$ cat src/rtl/xfer_pkg.sv
// Shared definitions for the core-to-core transfer path: core index width and
// the receiver FSM encoding, also used by the transfer controller.
package xfer_pkg;
  localparam int SRC_W = 2;

  typedef logic [SRC_W-1:0] src_t;

  localparam logic [1:0] ST_IDLE = 2'd0;
  localparam logic [1:0] ST_HOLD = 2'd1;
  localparam logic [1:0] ST_ACK  = 2'd2;
endpackage

$ cat src/rtl/xfer_fifo.sv
// Synchronous FIFO with occupancy count; push is ignored when full, pop when empty.
// Only pointers and count are reset; the storage array is left uninitialised.
module xfer_fifo #(
  parameter int WIDTH = 8,
  parameter int DEPTH = 4
) (
  input  logic                       i_clk,
  input  logic                       i_rst_n,
  input  logic                       i_push,
  input  logic                       i_pop,
  input  logic [WIDTH-1:0]           i_wdata,
  output logic [WIDTH-1:0]           o_rdata,
  output logic                       o_full,
  output logic                       o_empty,
  output logic [$clog2(DEPTH):0]     o_count
);
  localparam int PTR_W = $clog2(DEPTH);
  localparam int CNT_W = PTR_W + 1;

  logic [WIDTH-1:0] r_mem [DEPTH];
  logic [PTR_W-1:0] r_wptr;
  logic [PTR_W-1:0] r_rptr;
  logic [CNT_W-1:0] r_count;
  logic             w_push;
  logic             w_pop;

  assign w_push = i_push && !o_full;
  assign w_pop  = i_pop && !o_empty;

  // Pointers wrap naturally because DEPTH is a power of two.
  always_ff @(posedge i_clk or negedge i_rst_n) begin
    if (!i_rst_n) begin
      r_wptr  <= '0;
      r_rptr  <= '0;
      r_count <= '0;
    end else begin
      if (w_push) r_wptr <= r_wptr + 1'b1;
      if (w_pop)  r_rptr <= r_rptr + 1'b1;
      case ({w_push, w_pop})
        2'b10:   r_count <= r_count + 1'b1;
        2'b01:   r_count <= r_count - 1'b1;
        default: r_count <= r_count;
      endcase
    end
  end

  always_ff @(posedge i_clk) begin
    if (w_push) r_mem[r_wptr] <= i_wdata;
  end

  assign o_rdata = r_mem[r_rptr];
  assign o_full  = (r_count == CNT_W'(DEPTH));
  assign o_empty = (r_count == '0);
  assign o_count = r_count;
endmodule

$ cat src/rtl/xfer_receiver.sv
// Receiving side of a core-to-core transfer: buffers messages, presents the head
// to the target core, and returns a one-cycle completion pulse per consumed message.
module xfer_receiver
  import xfer_pkg::*;
#(
  parameter int DATA_W = 32,
  parameter int ADDR_W = 6,
  parameter int DEPTH  = 4
) (
  input  logic                   clk,
  input  logic                   reset,
  input  logic                   xfer_valid,
  output logic                   xfer_ready,
  input  logic [SRC_W-1:0]       xfer_src,
  input  logic [ADDR_W-1:0]      xfer_addr,
  input  logic [DATA_W-1:0]      xfer_data,
  input  logic [ADDR_W-1:0]      rd_addr,
  input  logic                   rd_pop,
  output logic                   rd_hit,
  output logic [DATA_W-1:0]      rd_data,
  output logic                   msg_pending,
  output logic                   done_valid,
  output logic [SRC_W-1:0]       done_src,
  output logic [$clog2(DEPTH):0] count,
  output logic [1:0]             err
);
  typedef struct packed {
    src_t              src;
    logic [ADDR_W-1:0] addr;
    logic [DATA_W-1:0] data;
  } entry_t;

  logic [1:0] r_state;
  src_t       r_done_src;
  logic [1:0] r_err;
  entry_t     w_head;
  entry_t     w_wentry;
  logic       w_full;
  logic       w_empty;
  logic       w_pop;

  assign w_wentry = '{src: xfer_src, addr: xfer_addr, data: xfer_data};
  assign w_pop    = (r_state == ST_HOLD) && rd_pop;

  xfer_fifo #(
    .WIDTH ($bits(entry_t)),
    .DEPTH (DEPTH)
  ) u_fifo (
    .i_clk   (clk),
    .i_rst_n (reset),
    .i_push  (xfer_valid),
    .i_pop   (w_pop),
    .i_wdata (w_wentry),
    .o_rdata (w_head),
    .o_full  (w_full),
    .o_empty (w_empty),
    .o_count (count)
  );

  always_ff @(posedge clk or negedge reset) begin
    if (!reset) begin
      r_state    <= ST_IDLE;
      r_done_src <= '0;
      r_err      <= '0;
    end else begin
      if (xfer_valid && w_full)         r_err[0] <= 1'b1;
      if (rd_pop && r_state != ST_HOLD) r_err[1] <= 1'b1;
      case (r_state)
        ST_IDLE: if (!w_empty) r_state <= ST_HOLD;
        ST_HOLD: begin
          if (rd_pop) begin
            r_state    <= ST_ACK;
            r_done_src <= w_head.src;
          end
        end
        // Occupancy is sampled after the pop, so a drained FIFO returns to IDLE.
        ST_ACK:  r_state <= w_empty ? ST_IDLE : ST_HOLD;
        default: r_state <= ST_IDLE;
      endcase
    end
  end

  assign xfer_ready  = !w_full;
  assign msg_pending = (r_state == ST_HOLD);
  assign rd_hit      = msg_pending && (w_head.addr == rd_addr);
  assign rd_data     = rd_hit ? w_head.data : '0;
  assign done_valid  = (r_state == ST_ACK);
  assign done_src    = r_done_src;
  assign err         = r_err;
endmodule
$ cat config.mk
export PLATFORM = asap7
export DESIGN_NAME = xfer_receiver
export DESIGN_NICKNAME = d
export VERILOG_FILES = /design/src/rtl/xfer_pkg.sv /design/src/rtl/xfer_fifo.sv /design/src/rtl/xfer_receiver.sv
export SDC_FILE = /design/constraint.sdc
export NUM_CORES = 1
export LEC_CHECK = 0
export CAP_MARGIN = 30
export CORE_AREA = 1 1 18.2 18.4
export CORNER = BC
export DETAILED_ROUTE_END_ITERATION = 8
export DIE_AREA = 0 0 19.2 19.4
export DONT_BUFFER_PORTS = 1
export MAX_ROUTING_LAYER = M5
export PLACE_DENSITY = 0.59
export SLEW_MARGIN = 15
export SYNTH_ARGS = -nofsm -noshare
export SYNTH_HDL_FRONTEND = slang
export SYNTH_SLANG_ARGS = --single-unit
$ cat constraint.sdc
# times in ps, capacitances in fF
create_clock -name clk -period 240 [get_ports clk]
set_input_delay 36 -clock clk [delete_from_list [all_inputs] [get_ports clk]]
set_output_delay 36 -clock clk [all_outputs]
set_load 2 [all_outputs]
==> impl_results.md, run 1 <==
* Max Cap Violations at 0
* GRT overflow at 0
* Layout cell share with drive strength beyond 1 at 0.3500
* FILL cells at 1546
* Crit-path cells: BUFx6f -> INVx3 -> AO21x1 -> OR3x1 -> AND5x1 -> AND5x2 -> BUFx6f -> OA21x2
* Setup crit end kind: output port
* WS Path Type: flop to output port
* Adder-Cell Fraction of Synth Area at 0
* Remaining DRCs at 0
* R2R Setup Slk at 11 ps
* Worst Hold Endpoint: u_fifo.r_mem[2][10]
* Slew Viols, Final at 0
* Synth top area share at 0.4031
* Wirelength per Cell at 1.799 microns
* Diodes inserted at 0
* Fin crit period at 323.7 ps
* Yosys Warn Count at 1
* Core Box Area at 296.7 sq um
* Failing checks: negative setup slack
* Num CTS Buffers at 17
* Lkg Pwr at 81.83 nW
* Library cells used by synthesis at 29
* Final ANT Viol Nets at 0
* Status: complete, but fails checks
* Syn-to-layout area delta at 19.12%
* Largest stage delay on the critical path at 46 ps
* Mapped Area at 115.7 sq um
* Worst EP arrival at 288 ps
* Die H at 19.40 microns
* Setup Skew at 5.312 ps
* Simple-Gate Fraction of Synth Area at 0.2092
* Worst-case clock buffer depth at 2
* WHS at 3.275 ps
* Worst r2r src: u_fifo.o_count[0]
* Most used cell, CP: BUFx6f
* Hold Path Depth at 3
* Root Buffer Master: BUFx4
* Vias at 7665
* XOR/XNOR Fraction of Synth Area at 0.009700
* Input/output buffers at 0
* Clk slew on worst S/H paths at 13 ps
* Worst rel slew slack at 0.5539
* Final worst path period share at 1.349
* Initial DRT Pass Iterations at 4
* Synthesized flop and latch total at 173
* DIE AREA at 372.5 sq um
* Clock Sinks at 173
* Gpl congestion at 0.5919
* Drt via density at 6.257
* Number of global-route vias before repair at 7331
* M3 Wirelength at 1.044 mm
* Critical Path Fanout Max at 18
* RSZ-0062 raised after global routing: true
* Multi-input logic area at 54.46 sq um
* DP HPWL at 1.436 mm
* Compound-Gate Fraction of Synth Area at 0.2496
* Total routed wirelength at 2.204 mm
* DP Worst Slack at -17.03 ps
* IO Pins at 93
* Largest family of logic cells by synthesized area: compound AO/OA/AOI/OAI gates
* Initial core utilization at 0.3900
* Pwr Density at 46910 nW/um^2
* Area contributors post-synth: DFFHQNx1 40%, AO21x1 13%, NOR2x1 12%
* Maximum vdd drop at 0.01347 V
* Post-CTS setup buffer count at 0
* Post-synth top flop: DFFHQNx1
* Final worst slack at -83.70 ps
* R2R cell count at 8
* Worst min-delay path class: input port to flop
* Fmax at 3089 MHz
* FP Rows at 64
* Die width at 19.20 microns
* H-Tree Depth at 4
* Final net count at 1134
* Drt initial violations at 139
* Nature of the critical path startpoint: flop
* Cells after synthesis at 906
* Wl on M2 at 967 microns
* Slowest library cell on the worst path: DFFASRHQNx1
* Fraction of registers with async set/reset at 0.07514
* Sequential area share after synthesis at 0.4457
* M4 routed WL at 119 microns
* Largest net degree at the start of global routing at 73
* Synth area leader: DFFHQNx1
* Sequential Area at 51.58 sq um
* Worst r2r dst: u_fifo.r_mem[1][21]
* CP Launch Point: u_fifo.r_rptr[0]
* Final Instance Area at 137.9 sq um
* Cell Area, Placed at 118.7 sq um
* First-pass GRT wire length at 3.535 mm
* Final hold vios at 0
* Worst skew pair latency at 65 ps
* CTS tree: done
* Worst-margin pin slew at 142.7 ps
* Min-delay src: xfer_data[10]
* Synthesized area per cell at 0.1277 sq um
* Final Setup Violations at 33
* Required time worst endpoint at 204 ps
* Util after Layout at 0.4646
* Tot GR Track Use at 0.09585
==> flip-flops by register name, summed over array words and instances (netlist names) <==
| register | cells |
|---|---|
| done_src | 2 |
| u_fifo.r_mem | 160 |
| r_state | 2 |
| u_fifo.r_wptr | 2 |
| u_fifo.o_count | 3 |
| err | 2 |
| u_fifo.r_rptr | 2 |
==> worst max-delay path by stage <==
stage | cells after the start | end
2_1_floorplan | 9 | rd_data[22]
6_report | 8 | rd_data[16]
4_1_cts | 8 | rd_data[30]
5_1_grt | 8 | rd_data[15]
3_3_place_gp | 8 | rd_data[18]
3_5_place_dp | 8 | rd_data[15]
==> cells by family after synthesis <==
logic type	after synthesis
compound gates	293
simple gates	271
flops	173
buf+inv	161
xor+xnor	7
other cells	1
==> metal layers <==
layer  vias up  part of all wire  global-route usage
M7           -                 0                   -
M6           0                 0                   -
M5           0             0.033             0.02163
M4          67             0.054             0.02104
M3         217              0.47              0.1458
M2        4067              0.44              0.1708
M1        3314                 -                   -
==> worst max-delay path, delay by kind of cell (launching register included) <==
family,cells,cell delay [ps]
flops,1,46
compound gates,2,38
simple gates,3,73
buf+inv,3,58
==> cell type report <==
type / count / share of cell area
multi-input cells: 571 / 0.3950
flip-flops and latches: 173 / 0.3742
repair buffers: 213 / 0.1228
clock buffers: 22 / 0.03236
inverters: 95 / 0.03035
well taps: 128 / 0.02707
clock inverters: 10 / 0.01417
tie cells: 13 / 0.004124
==> through the flow <==
step	setup TNS (ps)	total power [mW]	cells
final	-2645	6.467	1225
after global routing	-3008	6.705	1225
after detailed placement	-492.3	5.241	1021
after global placement	-386.7	5.245	1021
after floorplan	-250.1	5.018	918
after CTS	-2781	6.485	1213
==> cell usage after synthesis, types with 4 or more instances <==
master,number
AND2x2,6
AND3x1,9
AO21x1,168
AOI21x1,4
BUFx2,40
BUFx3,19
BUFx6f,6
DFFASRHQNx1,13
DFFHQNx1,160
INVx1,94
NAND2x1,77
NOR2x1,161
OA211x2,77
OA21x2,38
OR3x1,11
XNOR2x2,7
==> cells in the final DEF (no fill, tap or decap), types with 3 or more instances in the layout <==
| cell | count |
|---|---|
| AND2x2 | 6 |
| AND3x1 | 5 |
| AND3x2 | 4 |
| AO21x1 | 168 |
| AOI21x1 | 4 |
| BUFx10 | 16 |
| BUFx2 | 173 |
| BUFx3 | 26 |
| BUFx6f | 13 |
| DFFASRHQNx1 | 13 |
| DFFHQNx1 | 160 |
| INVx1 | 94 |
| INVx3 | 3 |
| INVx6 | 4 |
| NAND2x1 | 74 |
| NAND2x2 | 3 |
| NOR2x1 | 161 |
| OA211x2 | 77 |
| OA21x2 | 38 |
| OR3x1 | 11 |
| TIEHIx1 | 13 |
| XNOR2x2 | 7 |
==> what timing repair did <==
item | 4_1_cts | 5_1_grt
hold buffers | 160 | 12
hold endpoints to repair | 181 | 30
resized for setup | 1 | 4
setup endpoints to repair | 33 | 35
==> power by group <==
part           switching (mW)  leakage (nW)  total, mW  internal (mW)
Sequential              0.426          26.4       2.54           2.11
Clock                   0.469          5.16       1.03          0.556
Combinational            1.31          50.2       2.90           1.60
Total                    2.20          81.8       6.47           4.27
Power figures use the tool's default switching activity.
==> run 2, diff against run 1 <==
PLACE_DENSITY = 0.57   (was 0.59)
clock period = 315 ps   (was 240 ps; I/O delays follow)
==> run 2 against run 1 <==
Effect of this change:
- largest cell class unchanged
- the run still ends with negative setup slack unresolved
- routed wire length hardly changed
- clock power fell by 14%
- clock-buffer cell count grew 4
- power is 22% lower
- sequential power down 24%
==> impl_results.md, run 2 (synthesis gave the netlist of run 1 again) <==
* Root Buffer Master: BUFx4
* First-pass GRT wire length at 3.548 mm (+0.37%)
* Crit-path cells: BUFx6f -> BUFx6f -> AND2x4 -> AO21x1 -> NAND3x1 -> AND5x1 -> AND5x2 -> BUFx12f -> OA21x2
* Vias at 7617 (-0.63%)
* FP Rows at 64 (unchanged)
* CTS tree: done
* Clk slew on worst S/H paths at 13 ps (about the same)
* DP HPWL at 1.351 mm (-5.9%)
* Max Cap Violations at 0 (unchanged)
* Drt initial violations at 147 (+5.8%)
* Largest reg by FF count: u_fifo.r_mem
* Total power at 5.029 mW (-22%)
* Remaining DRCs at 0 (unchanged)
* Final Setup Violations at 33 (unchanged)
* Worst-case clock buffer depth at 2 (unchanged)
* Setup crit end kind: output port
* Critical Path Fanout Max at 33 (+15)
* Worst skew pair latency at 63 ps (-2 ps)
* Commonest non-fill, non-tap cell in the layout: AO21x1
* Syn-to-layout area delta at 15.79%
* RSZ-0062 raised after global routing: true
* Num CTS Buffers at 17 (unchanged)
* Cell Area, Placed at 116.9 sq um (-1.5%)
* Wirelength per Cell at 1.884 microns (+4.7%)
* Nature of the critical path startpoint: flop
* Input/output buffers at 0 (unchanged)
* Failing checks: negative setup slack
* FILL cells at 1554 (+0.52%)
* Fmax at 2903 MHz
* Final worst slack at -29.50 ps (+54.19 ps)
* Core Box Area at 296.7 sq um (unchanged)
* Total routed wirelength at 2.202 mm (about the same)
* Final worst path period share at 1.094
* Largest delay share family, worst path: simple AND/OR/NAND/NOR gates
* Maximum vdd drop at 0.008338 V (-38%)
* Lkg Pwr at 80.16 nW (-2.0%)
* DIE AREA at 372.5 sq um (unchanged)
* Final net count at 1078 (-4.9%)
* Status: complete, but fails checks
* Slowest library cell on the worst path: DFFASRHQNx1
* Commonest non-fill, non-tap cells in the layout: 168 x AO21x1, 161 x NOR2x1, 160 x DFFHQNx1
* Crit path buf inv count at 3 (unchanged)
* Diodes inserted at 0 (unchanged)
* Layout cell share with drive strength beyond 1 at 0.3132 (-0.03689)
* Worst-margin pin slew at 200.8 ps (+58.07 ps)
* Initial core utilization at 0.3900 (unchanged)
* Slew Viols, Final at 0 (unchanged)
* Final hold vios at 0 (unchanged)
* Tot GR Track Use at 0.09646 (+0.0006005)
* Worst rel slew slack at 0.3724 (-0.1815)
* Fin crit period at 344.5 ps
* Final ANT Viol Nets at 0 (unchanged)
* Setup Skew at 4.298 ps (-1.013 ps)
* Clock Sinks at 173 (unchanged)
* WHS at 5.615 ps (+2.341 ps)
* Largest net degree at the start of global routing at 82 (+12%)
* IO Pins at 93 (unchanged)
* Setup TNS at -830.7 ps (+1815 ps)
* Util after Layout at 0.4516 (-0.01302)
* Die width at 19.20 microns (unchanged)
* Pwr Density at 37530 nW/um^2 (-20%)
* Max FFs per register at 160 (unchanged)
* Worst min-delay path class: input port to flop
* Drt via density at 6.516 (+4.1%)
* WS Path Type: flop to output port
* Required time worst endpoint at 268 ps (+64 ps)
* Initial DRT Pass Iterations at 3 (-1)
* GRT overflow at 0 (unchanged)
* Final Instance Area at 134.0 sq um (-2.8%)
* Most used cell, CP: BUFx6f
* Largest stage delay on the critical path at 43 ps (-3 ps)
* Die H at 19.40 microns (unchanged)
* H-Tree Depth at 4 (unchanged)
* Gpl congestion at 0.5600 (-5.4%)
* Worst EP arrival at 297 ps (+10 ps)
* Number of global-route vias before repair at 7232 (-1.4%)
## run 2: changes by cell type in the layout (fill, tap and decap cells not counted), moves of 2 or more
cell	before	now
INVx6	4	0
INVx4	0	4
INVx5	0	2
BUFx4f	2	0
BUFx24	1	4
BUFx12f	0	2
BUFx3	26	11
BUFx8	0	3
CKINVDCx6p67	2	0
NAND2x1	74	77
BUFx2	173	129
CKINVDCx5p33	2	0
NAND2x2	3	0
## run 2: final cells by class
type / count / area, sq um / share of cell area
Tap cell: 128 / 3.732 / 0.02785
Multi-Input combinational cell: 571 / 54.28 / 0.4051
Timing Repair Buffer: 157 / 13.12 / 0.09792
Clock inverter: 6 / 0.5395 / 0.004026
Clock buffer: 26 / 5.949 / 0.04439
Inverter: 95 / 4.228 / 0.03155
Tie cell: 13 / 0.5686 / 0.004243
Sequential cell: 173 / 51.58 / 0.3849
## run 2: path summary, 6_finish.rpt
| check | startpoint | end | slack [ps] | depth (start not counted) |
|---|---|---|---|---|
| worst min-delay path | xfer_data[2] | u_fifo.r_mem[0][2] | 6 | 2 |
| max in group asynchronous | reset | u_fifo.r_rptr[1] | 291 | 3 |
| worst min register to register | err[0] | err[0] | 38 | 1 |
| min in group asynchronous | reset | err[1] | 8 | 3 |
| worst max-delay path | u_fifo.r_rptr[0] | rd_data[17] | -30 | 9 |
| worst max register to register | u_fifo.o_count[0] | u_fifo.r_mem[3][19] | 46 | 8 |
## run 2: where the power goes
part | switching (mW) | internal [mW]
clock network | 0.335 | 0.548
logic | 0.990 | 1.22
registers | 0.328 | 1.61
total | 1.65 | 3.38
## run 2: through the flow
step                      cells  worst slack [ps]
after floorplan             918             52.95
after global placement     1000             23.68
after detailed placement   1000             21.48
after CTS                  1167            -27.07
after global routing       1169            -42.21
final                      1169            -29.50
## run 2: routing by layer
layer  wire [microns]  GRT usage
M4                132    0.02167
M3               1015     0.1436
M5                 72    0.02271
M7                  0          -
M6                  0          -
M2                982     0.1743
## run 2: what timing repair did
action,4_1_cts,5_1_grt
setup buffers,5,0
setup endpoints to repair,33,33
cloned,5,0
hold buffers,125,2
resized for setup,11,1
endpoints found under the hold margin,175,6
==> run 3, diff against run 2 <==
PLACE_DENSITY = unset   (was 0.57)
SKIP_LAST_GASP = 1   (was unset)
==> run 3 against run 2 <==
Effect of this change:
- the flow still finishes with violations (negative setup slack)
- clock-buffer cell count decreased by 6
- critical path type unchanged
- non-clock buffer count did not move
- clock skew is 0.75 ps lower
- worst hold slack lost 0.64 ps
- fmax is 1.4% lower
- worst setup slack worse by 5.1 ps
- clock power down 9.4%
- final area is 0.32% higher
- highest routed layer unchanged
- power decreased by 1.9%
- final cell count stayed put
- critical path depth shrank 1
- global-route usage is 0.22 points lower
==> impl_results.md, run 3 (synthesis gave the netlist of run 1 again) <==
* Slowest library cell on the worst path: DFFASRHQNx1
* Fin crit period at 349.6 ps (+5.052 ps)
* Total routed wirelength at 2.182 mm (-0.91%)
* Util after Layout at 0.4530 (+0.001425)
* Largest stage delay on the critical path at 57 ps (+14 ps)
* Core Box Area at 296.7 sq um (unchanged)
* Setup crit end kind: output port
* DP HPWL at 1.375 mm (+1.8%)
* Maximum vdd drop at 0.007166 V (-14%)
* Worst min-delay path class: input port to flop
* Final worst path period share at 1.110 (+0.01604)
* Max FFs per register at 160 (unchanged)
* Max Cap Violations at 0 (unchanged)
* Status: complete, but fails checks
* Final hold vios at 0 (unchanged)
* Worst EP arrival at 302 ps (+5 ps)
* Largest reg by FF count: u_fifo.r_mem
* Setup Skew at 3.547 ps (-0.7511 ps)
* FP Rows at 64 (unchanged)
* Lkg Pwr at 79.31 nW (-1.1%)
* Die width at 19.20 microns (unchanged)
* Root Buffer Master: BUFx4
* WS Path Type: flop to output port
* DIE AREA at 372.5 sq um (unchanged)
* Setup crit end: rd_data[17]
* Drt initial violations at 190 (+29%)
* Worst r2r dst: u_fifo.r_mem[3][12]
* Vias at 7619 (+0.026%)
* R2R Setup Slk at 42 ps (-4 ps)
* Layout cell share with drive strength beyond 1 at 0.3132 (unchanged)
* H-Tree Depth at 4 (unchanged)
* Largest net degree at the start of global routing at 79 (-3.7%)
* Commonest non-fill, non-tap cells in the layout: 168 x AO21x1, 161 x NOR2x1, 160 x DFFHQNx1
* Remaining DRCs at 0 (unchanged)
* WHS at 4.978 ps (-0.6374 ps)
* Commonest non-fill, non-tap cell in the layout: AO21x1
* First-pass GRT wire length at 3.473 mm (-2.1%)
* Worst-margin pin slew at 196.5 ps (-4.345 ps)
* Input/output buffers at 0 (unchanged)
* Wirelength per Cell at 1.867 microns (-0.91%)
* Critical Path Fanout Max at 33 (unchanged)
* Clk slew on worst S/H paths at 15 ps (+2 ps)
* Num CTS Buffers at 17 (unchanged)
* GRT overflow at 0 (unchanged)
* Number of global-route vias before repair at 7068 (-2.3%)
* Die H at 19.40 microns (unchanged)
* Pwr Density at 36700 nW/um^2 (-2.2%)
* CP Launch Point: u_fifo.r_rptr[0]
* Fmax at 2861 MHz (-1.4%)
* R2R cell count at 8 (unchanged)
* Drt via density at 6.518 (about the same)
* Required time worst endpoint at 268 ps (about the same)
* Slew Viols, Final at 0 (unchanged)
* Worst rel slew slack at 0.3860 (+0.01358)
* Gpl congestion at 0.5814 (+3.8%)
* Nature of the critical path startpoint: flop
* DP Worst Slack at 29.62 ps (+8.142 ps)
* Setup TNS at -1010 ps (-179.3 ps)
* Final ANT Viol Nets at 0 (unchanged)
* Worst r2r src: u_fifo.o_count[0]
* Crit-path cells: BUFx3 -> NAND2x1 -> OA211x2 -> OR3x1 -> AND5x1 -> AND5x2 -> BUFx12f -> OA21x2
* Worst-case clock buffer depth at 2 (unchanged)
* RSZ-0062 raised after global routing: true
* Clock Sinks at 173 (unchanged)
* Tot GR Track Use at 0.09425 (-0.002206)
* IO Pins at 93 (unchanged)
* Failing checks: negative setup slack
* Final worst slack at -34.56 ps (-5.052 ps)
* CTS tree: done
* Final net count at 1078 (unchanged)
* Initial DRT Pass Iterations at 4 (+1)
* Worst skew pair latency at 64 ps (about the same)
* Diodes inserted at 0 (unchanged)
* Final Setup Violations at 33 (unchanged)
* Initial core utilization at 0.3900 (unchanged)
* Syn-to-layout area delta at 16.15%
[run 3: changes by cell type in the layout (fill, tap and decap cells not counted), sizes merged]
cell / change
BUF: -6
CKINVDC: +6
[run 3: where the power goes]
| group | internal [mW] | leakage, nW | switching [mW] | total [mW] |
|---|---|---|---|---|
| combinational | 1.21 | 47.6 | 0.982 | 2.19 |
| clock | 0.426 | 5.34 | 0.374 | 0.800 |
| sequential | 1.61 | 26.4 | 0.332 | 1.94 |
[run 3: worst min-delay path by stage]
stage / start / endpoint / slack, ps / cells after the start
floorplan: reset / done_src[0] / 30 / 0
global placement: reset / err[1] / 31 / 0
detailed placement: reset / err[1] / 31 / 0
CTS: xfer_valid / u_fifo.r_wptr[1] / 1 / 3
global route: xfer_data[2] / u_fifo.r_mem[0][2] / 0.06 / 2
finish: xfer_data[2] / u_fifo.r_mem[0][2] / 5 / 2
[run 3: metrics by stage]
step / power (mW) / instance area (sq um) / std cells
after floorplan: 3.813 / 116.3 / 918
after global placement: 3.952 / 117.3 / 1003
after detailed placement: 3.953 / 117.3 / 1003
after CTS: 4.943 / 134.3 / 1168
after global routing: 5.107 / 134.4 / 1169
final: 4.934 / 134.4 / 1169
[run 3: critical path: cells and delay by family (launching register included)]
kind            cells  cell delay (ps)
buf+inv             2               43
simple gates        4               82
flops               1               57
compound gates      2               44
[run 3: routing by layer]
layer / wire [microns] / track usage / part of all wire
M6: 0 / - / 0
M3: 1009 / 0.1388 / 0.46
M2: 959 / 0.1693 / 0.44
M5: 85 / 0.02607 / 0.039
M4: 128 / 0.02062 / 0.059
M7: 0 / - / 0
[run 3: layout make-up]
class                           instances  area [sq um]
Tap cell                              128         3.732
Tie cell                               13        0.5686
Inverter                               95         4.199
Clock buffer                           20         4.359
Timing Repair Buffer                  157         13.11
Sequential cell                       173         51.58
Clock inverter                         12         2.595
Multi-Input combinational cell        571         54.28
Fill cell                            1497         162.3
[run 3: repair_timing]
item / 4_1_cts / 5_1_grt
setup buffers: 2 / 1
hold endpoints to repair: 175 / 0
gates resized for setup: 9 / 0
hold buffers: 128 / 0
gates cloned: 3 / 0
setup endpoints to repair: 33 / 33
